## src/rtl/interval_arbiter_pkg.sv

```systemverilog
// rtl/interval_arbiter_pkg.sv - shared types, defaults and helpers for the interval arbiter
package interval_arbiter_pkg;

    localparam int DEF_WIDTH = 4;
    localparam int DEF_N_REQ = 2;
    localparam int MAX_REQ   = 8;

    typedef enum logic [1:0] {
        IDLE = 2'd0,
        RUN  = 2'd1,
        DONE = 2'd2
    } state_t;

    // Callers truncate the result to their own requester count.
    function automatic logic [MAX_REQ-1:0] onehot(input logic [2:0] idx);
        logic [MAX_REQ-1:0] v;
        v      = '0;
        v[idx] = 1'b1;
        return v;
    endfunction

endpackage

```

## src/rtl/interval_arbiter_rr_pick.sv

```systemverilog
// rtl/interval_arbiter_rr_pick.sv - combinational round-robin picker starting at ptr
module interval_arbiter_rr_pick #(
    parameter int N_REQ = 2,
    parameter int IDX_W = 1
) (
    input  logic [N_REQ-1:0] req_i,
    input  logic [IDX_W-1:0] ptr_i,
    output logic             valid_o,
    output logic [IDX_W-1:0] idx_o
);

    logic [IDX_W:0] cand;

    // Scan from the farthest offset down so the nearest requester at or after ptr wins.
    always_comb begin
        valid_o = 1'b0;
        idx_o   = '0;
        cand    = '0;
        for (int k = N_REQ - 1; k >= 0; k--) begin
            cand = {1'b0, ptr_i} + (IDX_W + 1)'(k);
            if (cand >= (IDX_W + 1)'(N_REQ)) begin
                cand = cand - (IDX_W + 1)'(N_REQ);
            end
            if (req_i[cand[IDX_W-1:0]]) begin
                valid_o = 1'b1;
                idx_o   = cand[IDX_W-1:0];
            end
        end
    end

endmodule

```

## src/rtl/interval_arbiter.sv

```systemverilog
// rtl/interval_arbiter.sv - round-robin owner of one shared interval counter
module interval_arbiter
    import interval_arbiter_pkg::*;
#(
    parameter int WIDTH = DEF_WIDTH,
    parameter int N_REQ = DEF_N_REQ
) (
    input  logic                     clk,
    input  logic                     reset,
    input  logic [N_REQ-1:0]         req,
    input  logic [N_REQ*WIDTH-1:0]   len,
    input  logic                     abort,
    output logic [N_REQ-1:0]         gnt,
    output logic [N_REQ-1:0]         done,
    output logic                     aborted,
    output logic                     busy,
    output logic [WIDTH-1:0]         count
);

    localparam int IDX_W = (N_REQ > 1) ? $clog2(N_REQ) : 1;

    state_t             state_q, state_d;
    logic [N_REQ-1:0]   gnt_q, gnt_d;
    logic [N_REQ-1:0]   done_q, done_d;
    logic               aborted_q, aborted_d;
    logic               busy_q, busy_d;
    logic [WIDTH-1:0]   count_q, count_d;
    logic [IDX_W-1:0]   ptr_q, ptr_d;
    logic [IDX_W-1:0]   owner_q, owner_d;
    logic [WIDTH-1:0]   len_q, len_d;

    logic               pick_valid;
    logic [IDX_W-1:0]   pick_idx;
    logic [WIDTH-1:0]   len_sel;
    logic [IDX_W:0]     ptr_inc;
    logic [IDX_W-1:0]   ptr_next;
    logic [N_REQ-1:0]   pick_oh;
    logic [N_REQ-1:0]   owner_oh;

    interval_arbiter_rr_pick #(
        .N_REQ (N_REQ),
        .IDX_W (IDX_W)
    ) u_pick (
        .req_i   (req),
        .ptr_i   (ptr_q),
        .valid_o (pick_valid),
        .idx_o   (pick_idx)
    );

    always_comb begin
        len_sel = '0;
        for (int i = 0; i < N_REQ; i++) begin
            if (pick_idx == IDX_W'(i)) begin
                len_sel = len[i*WIDTH +: WIDTH];
            end
        end
    end

    assign ptr_inc  = {1'b0, pick_idx} + (IDX_W + 1)'(1);
    assign ptr_next = (ptr_inc == (IDX_W + 1)'(N_REQ)) ? '0 : ptr_inc[IDX_W-1:0];
    assign pick_oh  = N_REQ'(onehot(3'(pick_idx)));
    assign owner_oh = N_REQ'(onehot(3'(owner_q)));

    always_comb begin
        state_d   = state_q;
        gnt_d     = '0;
        done_d    = '0;
        aborted_d = 1'b0;
        busy_d    = busy_q;
        count_d   = count_q;
        ptr_d     = ptr_q;
        owner_d   = owner_q;
        len_d     = len_q;
        case (state_q)
            IDLE: begin
                busy_d  = 1'b0;
                count_d = '0;
                if (pick_valid) begin
                    state_d = RUN;
                    owner_d = pick_idx;
                    len_d   = len_sel;
                    gnt_d   = pick_oh;
                    busy_d  = 1'b1;
                    ptr_d   = ptr_next;
                end
            end
            RUN: begin
                // Abort wins over terminal count; count freezes for the DONE cycle.
                if (abort) begin
                    state_d   = DONE;
                    done_d    = owner_oh;
                    aborted_d = 1'b1;
                end else if (count_q == len_q) begin
                    state_d = DONE;
                    done_d  = owner_oh;
                end else begin
                    count_d = count_q + WIDTH'(1);
                end
            end
            DONE: begin
                state_d = IDLE;
                busy_d  = 1'b0;
                count_d = '0;
            end
            default: begin
                state_d = IDLE;
                busy_d  = 1'b0;
                count_d = '0;
            end
        endcase
    end

    always_ff @(posedge clk) begin
        if (!reset) begin
            state_q   <= IDLE;
            gnt_q     <= '0;
            done_q    <= '0;
            aborted_q <= 1'b0;
            busy_q    <= 1'b0;
            count_q   <= '0;
            ptr_q     <= '0;
            owner_q   <= '0;
            len_q     <= '0;
        end else begin
            state_q   <= state_d;
            gnt_q     <= gnt_d;
            done_q    <= done_d;
            aborted_q <= aborted_d;
            busy_q    <= busy_d;
            count_q   <= count_d;
            ptr_q     <= ptr_d;
            owner_q   <= owner_d;
            len_q     <= len_d;
        end
    end

    assign gnt     = gnt_q;
    assign done    = done_q;
    assign aborted = aborted_q;
    assign busy    = busy_q;
    assign count   = count_q;

endmodule

```

## config.mk

```make
export PLATFORM = asap7
export DESIGN_NAME = interval_arbiter
export DESIGN_NICKNAME = d
export VERILOG_FILES = /design/src/rtl/interval_arbiter_pkg.sv /design/src/rtl/interval_arbiter_rr_pick.sv /design/src/rtl/interval_arbiter.sv
export SDC_FILE = /design/constraint.sdc
export NUM_CORES = 1
export LEC_CHECK = 0
export ABC_CLOCK_PERIOD_IN_PS = 650
export BUFFER_PORTS_ARGS = -buffer_cell BUFx2_ASAP7_75t_R
export CORE_ASPECT_RATIO = 0.8
export CORE_MARGIN = 1
export CORE_UTILIZATION = 35
export CORNER = WC
export CTS_CLUSTER_SIZE = 10
export DETAILED_ROUTE_END_ITERATION = 8
export SYNTH_ARGS = -nofsm -noshare
export SYNTH_HDL_FRONTEND = slang
export SYNTH_HIERARCHICAL = 1
export SYNTH_MINIMUM_KEEP_SIZE = 0
export SYNTH_SLANG_ARGS = --single-unit
```

## constraint.sdc

```tcl
# times in ps, capacitances in fF
create_clock -name clk -period 650 [get_ports clk]
set_clock_uncertainty 5 [all_clocks]
set_input_delay 65 -clock clk [delete_from_list [all_inputs] [get_ports clk]]
set_output_delay 65 -clock clk [all_outputs]
set_load 1 [all_outputs]
```

==> key figures, run 1 <==
Setup path
  • Slowest-stage cell, CP: DFFHQNx1
  • CP Capture Type: register
  • Max FO, Critical Path: 7
  • WS Path Type: reg -> reg
  • CP top delay family: simple AND/OR/NAND/NOR gates
  • Worst reg2reg path depth: 4
  • Buf/Inv on CP: 0
  • R2r startpoint: count[1]$_SDFFE_PN0P_
  • Worst path arrival time: ~400 ps
  • Worst path cell trace: XNOR2x2, AND4x1, OR3x1, AND3x1
  • Worst r2r dst: count[3]$_SDFFE_PN0P_
  • Setup crit start kind: register
  • Slowest Stage Delay on Critical Path: ~110 ps
  • CP required: between 600 and 700 ps
  • R2R Setup Slk: between 200 and 300 ps

Yosys
  • Seq/Total Area, Yosys: between 40% and 50%
  • Syn Inst Count: 99
  • Cell Area, Synth: between 10 and 15 µm²
  • Syn_nets: around 110
  • Synth Register Bits: 18
  • Cell variety after synth: 20
  • Post-Syn Area per Cell: approximately 0.13 µm²
  • YS warnings: 33

Cells and area
  • Commonest non-fill, non-tap cell in the layout: BUFx2
  • N_diodes: 0
  • Most frequent cells in the layout: 25 x BUFx2, 18 x DFFHQNx1, 16 x INVx1, 8 x OA211x2
  • Cell area after layout: between 10 and 15 µm²
  • Layout cell share with drive strength beyond 1: between 40% and 50%
  • Area Overhead vs Synth: 15.63%
  • # nets final: between 100 and 150

Global routing
  • Largest net degree at the start of global routing: 12
  • Vias in the first global route: around 810
  • Busiest grt layer: M2
  • First-pass GRT wire length: approximately 340 µm
  • Gr ovfl total: 0
  • GR Util M3: between 6 and 7%
  • M4 Track Usage GR: approximately 2.7%
  • M2 Use GR: ~8.9%
  • Gr usage total: 4.103%

Drt
  • Initial detailed-routing violation count: 16
  • Vias per cell: roughly 5
  • DRT Wirelength: approximately 190 µm
  • Via count: between 700 and 800
  • Drt wl/cell: ~1.2 µm
  • ANT nets after route: 0
  • Initial DRT Pass Iterations: 3
  • Drt drc: 0

STA
  • Fin crit share: between 50% and 60%
  • Setup TNS: 0 ps
  • RSZ-0062 raised after global routing: false
  • Final hold violation count: 0
  • Relative slew slack: 65.64%
  • Endpoints failing setup: 0
  • Final worst path period need: 353.4 ps
  • Fmax: 2830 MHz
  • Worst-margin pin slew: between 100 and 150 ps
  • Slew Viols, Final: 0

Placed design
  • Placer Congestion: ~0.47
  • Hpwl dp: 149.9 µm
  • I/O Buffers: 22
  • Placed cell area: about 14 µm²

Clocking
  • Inserted Clock Buffers: 3
  • Worst-Skew Late Latency: 65 ps
  • Sink Count: 18
  • Maximum clock path buffer count: 2
  • CTS tree: built
  • Hold-fix buffers at CTS: 0
  • Root Buffer: BUFx2
  • Post-CTS setup buffer count: 0
  • Clock slew at reported path FFs: around 45 ps
  • H-tree lvl count: 1
  • CTS resizes: 0

Worst hold path
  • Min-delay src: abort
  • Worst min-delay path class: in -> reg
  • Worst Hold End: aborted$_SDFF_PN0_
  • Hold depth: 2

Pwr
  • P_leak: around 170 nW
  • Max rail drop VDD: approximately 0.86 mV
  • Cell Pwr Density: a little under 4000 nW/µm²

Floorplan
  • Num rows: 19
  • Initial Util: ~37%
  • Die Area: around 64 µm²
  • Die W: ~8.7 µm
  • Core box area: roughly 34 µm²
  • I/O pins: 23
  • Die height: around 7.4 µm

Status
  • Outcome: finished clean

Job
  • Total of max-cap violations: 0
[stage by stage]
stage                     instances  utilization [%]  hold WS (ps)  worst slack, ps  power [mW]
after global placement          149            42.06         72.17            305.3     0.04692
after detailed placement        149            42.06         73.44            300.4     0.04708
final                           152            42.70         31.46            296.6     0.05688
after global routing            152            42.70         26.32            288.5     0.05922
after floorplan                  99                -         69.80            311.5     0.04580
after CTS                       152            42.70         30.34            299.0     0.05725
[synth_stat cells, drive strengths merged]
cell	number	area, µm²
AND2	6	0.5249
AND3	8	0.7144
AND4	1	0.1021
AO21	6	0.5249
AOI21	1	0.1166
BUF	10	0.9477
DFFHQN	18	5.249
INV	16	0.6998
NAND2	7	0.6124
NAND3	2	0.3208
OA21	1	0.1021
OA211	8	0.9331
OAI21	6	0.6998
OR2	2	0.2041
OR3	2	0.1750
OR4	1	0.1166
XNOR2	4	0.6415
[worst max path at each step]
stage,start,to,slack (ps),cells past startpoint
detailed placement,count[1]$_SDFFE_PN0P_,count[3]$_SDFFE_PN0P_,300,4
floorplan,count[1]$_SDFFE_PN0P_,count[1]$_SDFFE_PN0P_,312,6
finish,count[1]$_SDFFE_PN0P_,count[3]$_SDFFE_PN0P_,297,4
global route,count[1]$_SDFFE_PN0P_,count[3]$_SDFFE_PN0P_,289,4
global placement,count[1]$_SDFFE_PN0P_,count[3]$_SDFFE_PN0P_,305,4
CTS,count[1]$_SDFFE_PN0P_,count[3]$_SDFFE_PN0P_,299,4
[report_power, final]
group	internal (mW)	switching [mW]
Combinational	0.00753	0.00677
Sequential	0.0295	0.00188
Clock	0.00373	0.00724
Total	0.0408	0.0159
[layout make-up]
class / count / area [µm²]
fill: 188 / 19.68
multi-input combinational: 55 / 5.788
sequential: 18 / 5.249
timing repair buffer: 22 / 1.604
tap: 38 / 1.108
inverter: 16 / 0.6998
clock buffer: 3 / 0.2187
[registers in the layout, summed over array words and instances, names as in the netlist]
name / count
len_q: 4
done: 2
count: 4
aborted: 1
owner_q: 1
busy: 1
state_q: 2
ptr_q: 1
gnt: 2
[worst register-to-register path: cells and delay by family, from the launching register on]
kind,cells,stage delay [ps]
xor+xnor,1,58
flops,1,112
simple gates,3,163
[routing by layer]
layer  vias up  wire length, µm
M1         347                -
M2         394               87
M3          32               71
M4          10               18
M5           0                8
M6           0                0
M7           -                0
[cell families (layout without fill, tap and decap cells)]
group,after synthesis,after routing,share of synthesized area [%]
AND/OR/NAND/NOR,29,29,21.84
flip-flops,18,18,41.38
AO/OA/AOI/OAI,22,22,18.74
buffers and inverters,26,41,12.99
XOR/XNOR,4,4,5.057
Power figures use the tool's default switching activity.
==> run 2: changes to the inputs <==
Settings changed: ABC_CLOCK_PERIOD_IN_PS 650 to 290.
Clock period 650 ps to 290 ps, I/O delays scaled along.
==> key figures, run 2 (synthesis results as in run 1) <==
Status
  • Outcome: finished, violations left (was finished clean)
  • Failing checks: setup timing

Placed design
  • Placed cell count: 159 (was 149)
  • I/O Buffers: 22 (unchanged)
  • Placed cell area: 15.27 µm² (was 14.45 µm²)
  • Placer Congestion: 0.4755 (was 0.4718)
  • Hpwl dp: 150.9 µm (was 149.9 µm)
  • Pre-CTS setup slack: -17.47 ps (was 300.4 ps)

Setup path
  • CP required: 350 ps (was 694 ps)
  • Worst r2r dst: count[1]$_SDFFE_PN0P_ (was count[3]$_SDFFE_PN0P_)
  • Buf/Inv on CP: 1 (was 0)
  • CP top delay family: flip-flops (was simple AND/OR/NAND/NOR gates)
  • Worst path cell trace: XNOR2x2, AND4x2, BUFx6f, OAI21x1, OA211x2 (was XNOR2x2, AND4x1, OR3x1, AND3x1)
  • Worst path arrival time: 368 ps (was 398 ps)
  • Slowest Stage Delay on Critical Path: 92 ps (was 112 ps)
  • Max FO, Critical Path: 5 (was 7)
  • R2r startpoint: len_q[2]$_SDFFE_PN0P_ (was count[1]$_SDFFE_PN0P_)
  • CP Capture Type: register (unchanged)
  • WS Path Type: reg -> reg (unchanged)
  • Slowest-stage cell, CP: DFFHQNx1 (unchanged)
  • Worst reg2reg path depth: 5 (was 4)
  • Setup crit start kind: register (unchanged)
  • R2R Setup Slk: -17 ps (was 297 ps)
  • Worst setup path start: len_q[2]$_SDFFE_PN0P_ (was count[1]$_SDFFE_PN0P_)

STA
  • Worst-margin pin slew: 110.2 ps (was 109.9 ps)
  • Setup TNS: -54.97 ps (was 0 ps)
  • Endpoints failing setup: 5 (was 0)
  • Final hold violation count: 0 (unchanged)
  • Final worst path period need: 307.4 ps (was 353.4 ps)
  • Fmax: 3253 MHz (was 2830 MHz)
  • RSZ-0062 raised after global routing: true (was false)
  • Relative slew slack: 65.57% (was 65.64%)
  • Post-route setup slack: -17.42 ps (was 296.6 ps)
  • Slew Viols, Final: 0 (unchanged)
  • Fin crit share: 106.0% (was 54.37%)

Global routing
  • M2 Use GR: 8.814% (was 8.870%)
  • GR Util M3: 7.230% (was 6.807%)
  • Largest net degree at the start of global routing: 12 (unchanged)
  • M4 Track Usage GR: 3.293% (was 2.660%)
  • Busiest grt layer: M2 (unchanged)
  • Vias in the first global route: 861 (was 814)
  • First-pass GRT wire length: 342 µm (was 335 µm)
  • Gr ovfl total: 0 (unchanged)
  • Gr usage total: 4.195% (was 4.103%)

Pwr
  • Total Power: 0.1388 mW (was 0.05688 mW)
  • Max rail drop VDD: 1.951 mV (was 0.8576 mV)
  • Cell Pwr Density: 8687 nW/µm² (was 3878 nW/µm²)
  • P_leak: 199.6 nW (was 171.5 nW)

Drt
  • ANT nets after route: 0 (unchanged)
  • Drt wl/cell: 1.132 µm (was 1.224 µm)
  • Drt drc: 0 (unchanged)
  • Routed length on M3: 75 µm (was 71 µm)
  • M2 Wirelength: 85 µm (was 87 µm)
  • Initial DRT Pass Iterations: 2 (was 3)
  • Via count: 852 (was 783)
  • M4 wire len: 24 µm (was 18 µm)
  • Initial detailed-routing violation count: 12 (was 16)
  • Vias per cell: 5.102 (was 5.151)
  • DRT Wirelength: 189 µm (was 186 µm)

Worst hold path
  • Worst min-delay path class: in -> reg (unchanged)
  • Worst Hold End: gnt[1]$_SDFF_PN0_ (was aborted$_SDFF_PN0_)
  • Min-delay src: req[1] (was abort)
  • Hold depth: 3 (was 2)

Cells and area
  • Area Overhead vs Synth: 25.97% (was 15.63%)
  • Most frequent cells in the layout: 34 x BUFx2, 18 x DFFHQNx1, 15 x INVx1, 8 x OA211x2 (was 25 x BUFx2, 18 x DFFHQNx1, 16 x INVx1, 8 x OA211x2)
  • # nets final: 143 (was 129)
  • Final Non-Filler Cells: 167 (was 152)
  • Commonest non-fill, non-tap cell in the layout: BUFx2 (unchanged)
  • N_diodes: 0 (unchanged)
  • Cell area after layout: 15.98 µm² (was 14.67 µm²)
  • Layout cell share with drive strength beyond 1: 51.16% (was 42.11%)

Floorplan
  • Core box area: 34.35 µm² (unchanged)
  • Initial Util: 36.93% (unchanged)
  • Die Area: 64.46 µm² (unchanged)
  • Die W: 8.730 µm (unchanged)
  • Die height: 7.384 µm (unchanged)
  • I/O pins: 23 (unchanged)
  • Num rows: 19 (unchanged)

Clocking
  • CTS tree: built (unchanged)
  • Root Buffer: BUFx2 (unchanged)
  • Inserted Clock Buffers: 3 (unchanged)
  • Maximum clock path buffer count: 2 (unchanged)
  • Clock slew at reported path FFs: 49 ps (was 45 ps)
  • H-tree lvl count: 1 (unchanged)
  • Worst-Skew Late Latency: 67 ps (was 65 ps)
  • Sink Count: 18 (unchanged)

Job
  • Total of max-cap violations: 0 (unchanged)
==> run 2: cell type report <==
cell class                 instances  area [µm²]
fill                             173       18.37
clock buffer                       4      0.3353
multi-input combinational         55       5.817
timing repair buffer              36       2.756
tap                               38       1.108
sequential                        18       5.249
inverter                          16      0.7144
==> run 2: what timing repair did <==
item                                    in CTS  in global routing
gates resized for setup                      5                  0
setup buffers                                2                  0
endpoints found under the hold margin        4                  0
hold buffers                                 2                  0
endpoints found under the setup margin       7                  7
pin swaps                                    8                  3
==> run 2: where the power goes <==
group / switching (mW) / internal, mW
clock network: 0.0179 / 0.0132
registers: 0.00356 / 0.0662
logic: 0.0167 / 0.0211
total: 0.0381 / 0.101
==> run 2: metrics by stage <==
step	util [%]	hold slack, ps
3_3_place_gp	44.44	72.05
2_1_floorplan	-	34.94
5_1_grt	46.52	8.199
4_1_cts	46.52	10.66
3_5_place_dp	44.44	73.04
6_report	46.52	13.07
==> run 2: worst max-delay path by stage <==
stage	cells past startpoint	slack (ps)	to
floorplan	6	-46	count[1]$_SDFFE_PN0P_
global placement	5	-14	count[1]$_SDFFE_PN0P_
detailed placement	5	-17	count[1]$_SDFFE_PN0P_
CTS	5	-17	count[1]$_SDFFE_PN0P_
global route	5	-25	count[1]$_SDFFE_PN0P_
finish	5	-17	count[1]$_SDFFE_PN0P_
==> run 2: metal layers <==
layer,part of all wire [%],up-vias
M2,45,428
M3,40,41
M5,2.1,0
M7,0,-
M1,-,376
M6,0,0
M4,13,7
==> run 2: worst reg2reg max path: cells and delay by family, from the launching register on <==
| kind | cells | stage delay, ps |
|---|---|---|
| AOI/OAI and AO/OA | 2 | 65 |
| xor gates and xnor gates | 1 | 52 |
| buffers and inverters | 1 | 32 |
| DFF | 1 | 92 |
| and+or+nand+nor | 1 | 60 |
==> run 3: changes to the inputs <==
Settings changed: PLACE_DENSITY set to 0.63, SKIP_LAST_GASP set to 1.
==> key figures, run 3 (synthesis results as in run 1) <==
Cells and area
  • N_diodes: 0 (unchanged)
  • Cell area after layout: 15.80 µm² (was 15.98 µm²)
  • Most frequent cells in the layout: 34 x BUFx2, 18 x DFFHQNx1, 15 x INVx1, 8 x OA211x2 (unchanged)
  • Area Overhead vs Synth: 24.59% (was 25.97%)
  • Util after Layout: 46.01% (was 46.52%)
  • Final Non-Filler Cells: 165 (was 167)
  • Commonest non-fill, non-tap cell in the layout: BUFx2 (unchanged)
  • Layout cell share with drive strength beyond 1: 50.39% (was 51.16%)
  • # nets final: 141 (was 143)

Setup path
  • R2r startpoint: count[1]$_SDFFE_PN0P_ (was len_q[2]$_SDFFE_PN0P_)
  • Worst path arrival time: 373 ps (was 368 ps)
  • R2R Setup Slk: -17 ps (about the same)
  • Worst r2r dst: count[1]$_SDFFE_PN0P_ (unchanged)
  • Worst setup path start: count[1]$_SDFFE_PN0P_ (was len_q[2]$_SDFFE_PN0P_)
  • CP required: 356 ps (was 350 ps)
  • Max FO, Critical Path: 5 (unchanged)
  • CP Capture Type: register (unchanged)
  • Worst reg2reg path depth: 5 (unchanged)
  • WS Path Type: reg -> reg (unchanged)
  • Setup crit start kind: register (unchanged)

Global routing
  • Vias in the first global route: 838 (was 861)
  • First-pass GRT wire length: 346 µm (was 342 µm)
  • Gr usage total: 4.278% (was 4.195%)
  • Gr ovfl total: 0 (unchanged)
  • Largest net degree at the start of global routing: 12 (unchanged)

Placed design
  • I/O Buffers: 22 (unchanged)
  • Hpwl dp: 152.9 µm (was 150.9 µm)
  • Placed cell count: 159 (unchanged)
  • Placer Congestion: 0.4759 (was 0.4755)
  • Pre-CTS setup slack: -20.12 ps (was -17.47 ps)
  • Placed cell area: 15.27 µm² (unchanged)

Status
  • Failing checks: setup timing (unchanged)
  • Outcome: finished, violations left (unchanged)

STA
  • RSZ-0062 raised after global routing: true (unchanged)
  • Relative slew slack: 66.49% (was 65.57%)
  • Endpoints failing setup: 6 (was 5)
  • Final worst path period need: 307.4 ps (about the same)
  • Setup TNS: -61.91 ps (was -54.97 ps)
  • Slew Viols, Final: 0 (unchanged)
  • Hold_ws: 10.99 ps (was 13.07 ps)
  • Final hold violation count: 0 (unchanged)
  • Worst-margin pin slew: 107.2 ps (was 110.2 ps)
  • Fmax: 3253 MHz (about the same)
  • Post-route setup slack: -17.36 ps (was -17.42 ps)
  • Fin crit share: 106.0% (about the same)

Pwr
  • Cell Pwr Density: 8766 nW/µm² (was 8687 nW/µm²)
  • Max rail drop VDD: 1.780 mV (was 1.951 mV)
  • Total Power: 0.1386 mW (was 0.1388 mW)
  • P_leak: 195.4 nW (was 199.6 nW)

Drt
  • Initial detailed-routing violation count: 27 (was 12)
  • Via count: 840 (was 852)
  • Drt wl/cell: 1.182 µm (was 1.132 µm)
  • Vias per cell: 5.091 (was 5.102)
  • ANT nets after route: 0 (unchanged)
  • Initial DRT Pass Iterations: 4 (was 2)
  • DRT Wirelength: 195 µm (was 189 µm)
  • Drt drc: 0 (unchanged)

Floorplan
  • Initial Util: 36.93% (unchanged)
  • Die height: 7.384 µm (unchanged)
  • Num rows: 19 (unchanged)
  • Die W: 8.730 µm (unchanged)
  • I/O pins: 23 (unchanged)
  • Die Area: 64.46 µm² (unchanged)
  • Core box area: 34.35 µm² (unchanged)

Clocking
  • Post-CTS setup buffer count: 0 (was 2)
  • Sink Count: 18 (unchanged)
  • Root Buffer: BUFx2 (unchanged)
  • Maximum clock path buffer count: 2 (unchanged)
  • CTS tree: built (unchanged)
  • H-tree lvl count: 1 (unchanged)
  • Clock slew at reported path FFs: 49 ps (about the same)
  • Worst-Skew Late Latency: 67 ps (about the same)
  • Inserted Clock Buffers: 3 (unchanged)

Worst hold path
  • Min-delay src: req[1] (unchanged)
  • Worst Hold End: gnt[1]$_SDFF_PN0_ (unchanged)
  • Hold depth: 3 (unchanged)
  • Worst min-delay path class: in -> reg (unchanged)

Job
  • Total of max-cap violations: 0 (unchanged)
[run 3: how the worst max path moves through the flow]
stage / end / cells past startpoint
global placement: count[1]$_SDFFE_PN0P_ / 5
floorplan: count[1]$_SDFFE_PN0P_ / 6
detailed placement: count[1]$_SDFFE_PN0P_ / 5
finish: count[1]$_SDFFE_PN0P_ / 5
CTS: count[1]$_SDFFE_PN0P_ / 5
global route: count[1]$_SDFFE_PN0P_ / 5
[run 3: final cells by class]
class / instances / area, µm²
Fill cell: 187 / 18.55
Tap cell: 38 / 1.108
Inverter: 16 / 0.7144
Multi-Input combinational cell: 55 / 5.817
Timing Repair Buffer: 34 / 2.581
Sequential cell: 18 / 5.249
Clock buffer: 4 / 0.3353
[run 3: metal layers]
layer	global-route usage, %	wire (µm)
M7	0	0
M6	0	0
M5	2.071	7
M4	2.343	21
M3	7.230	78
M2	9.513	88
[run 3: power by group]
part | switching [mW] | internal (mW)
combinational | 0.0166 | 0.0207
sequential | 0.00363 | 0.0662
clock | 0.0180 | 0.0132
[run 3: timing repair]
| item | 4_1_cts | 5_1_grt |
|---|---|---|
| resized for setup | 2 | 2 |
| endpoints found under the hold margin | 4 | 0 |
| hold buffers | 2 | 0 |
| pin swaps | 5 | 2 |
| setup endpoints to repair | 7 | 9 |
[run 3: worst max-delay path, stage by stage, from the launching register on]
cell      delay, ps
DFFHQNx1         94
XNOR2x2          52
AND4x2           61
BUFx6f           33
OAI21x1          13
OA211x2          53
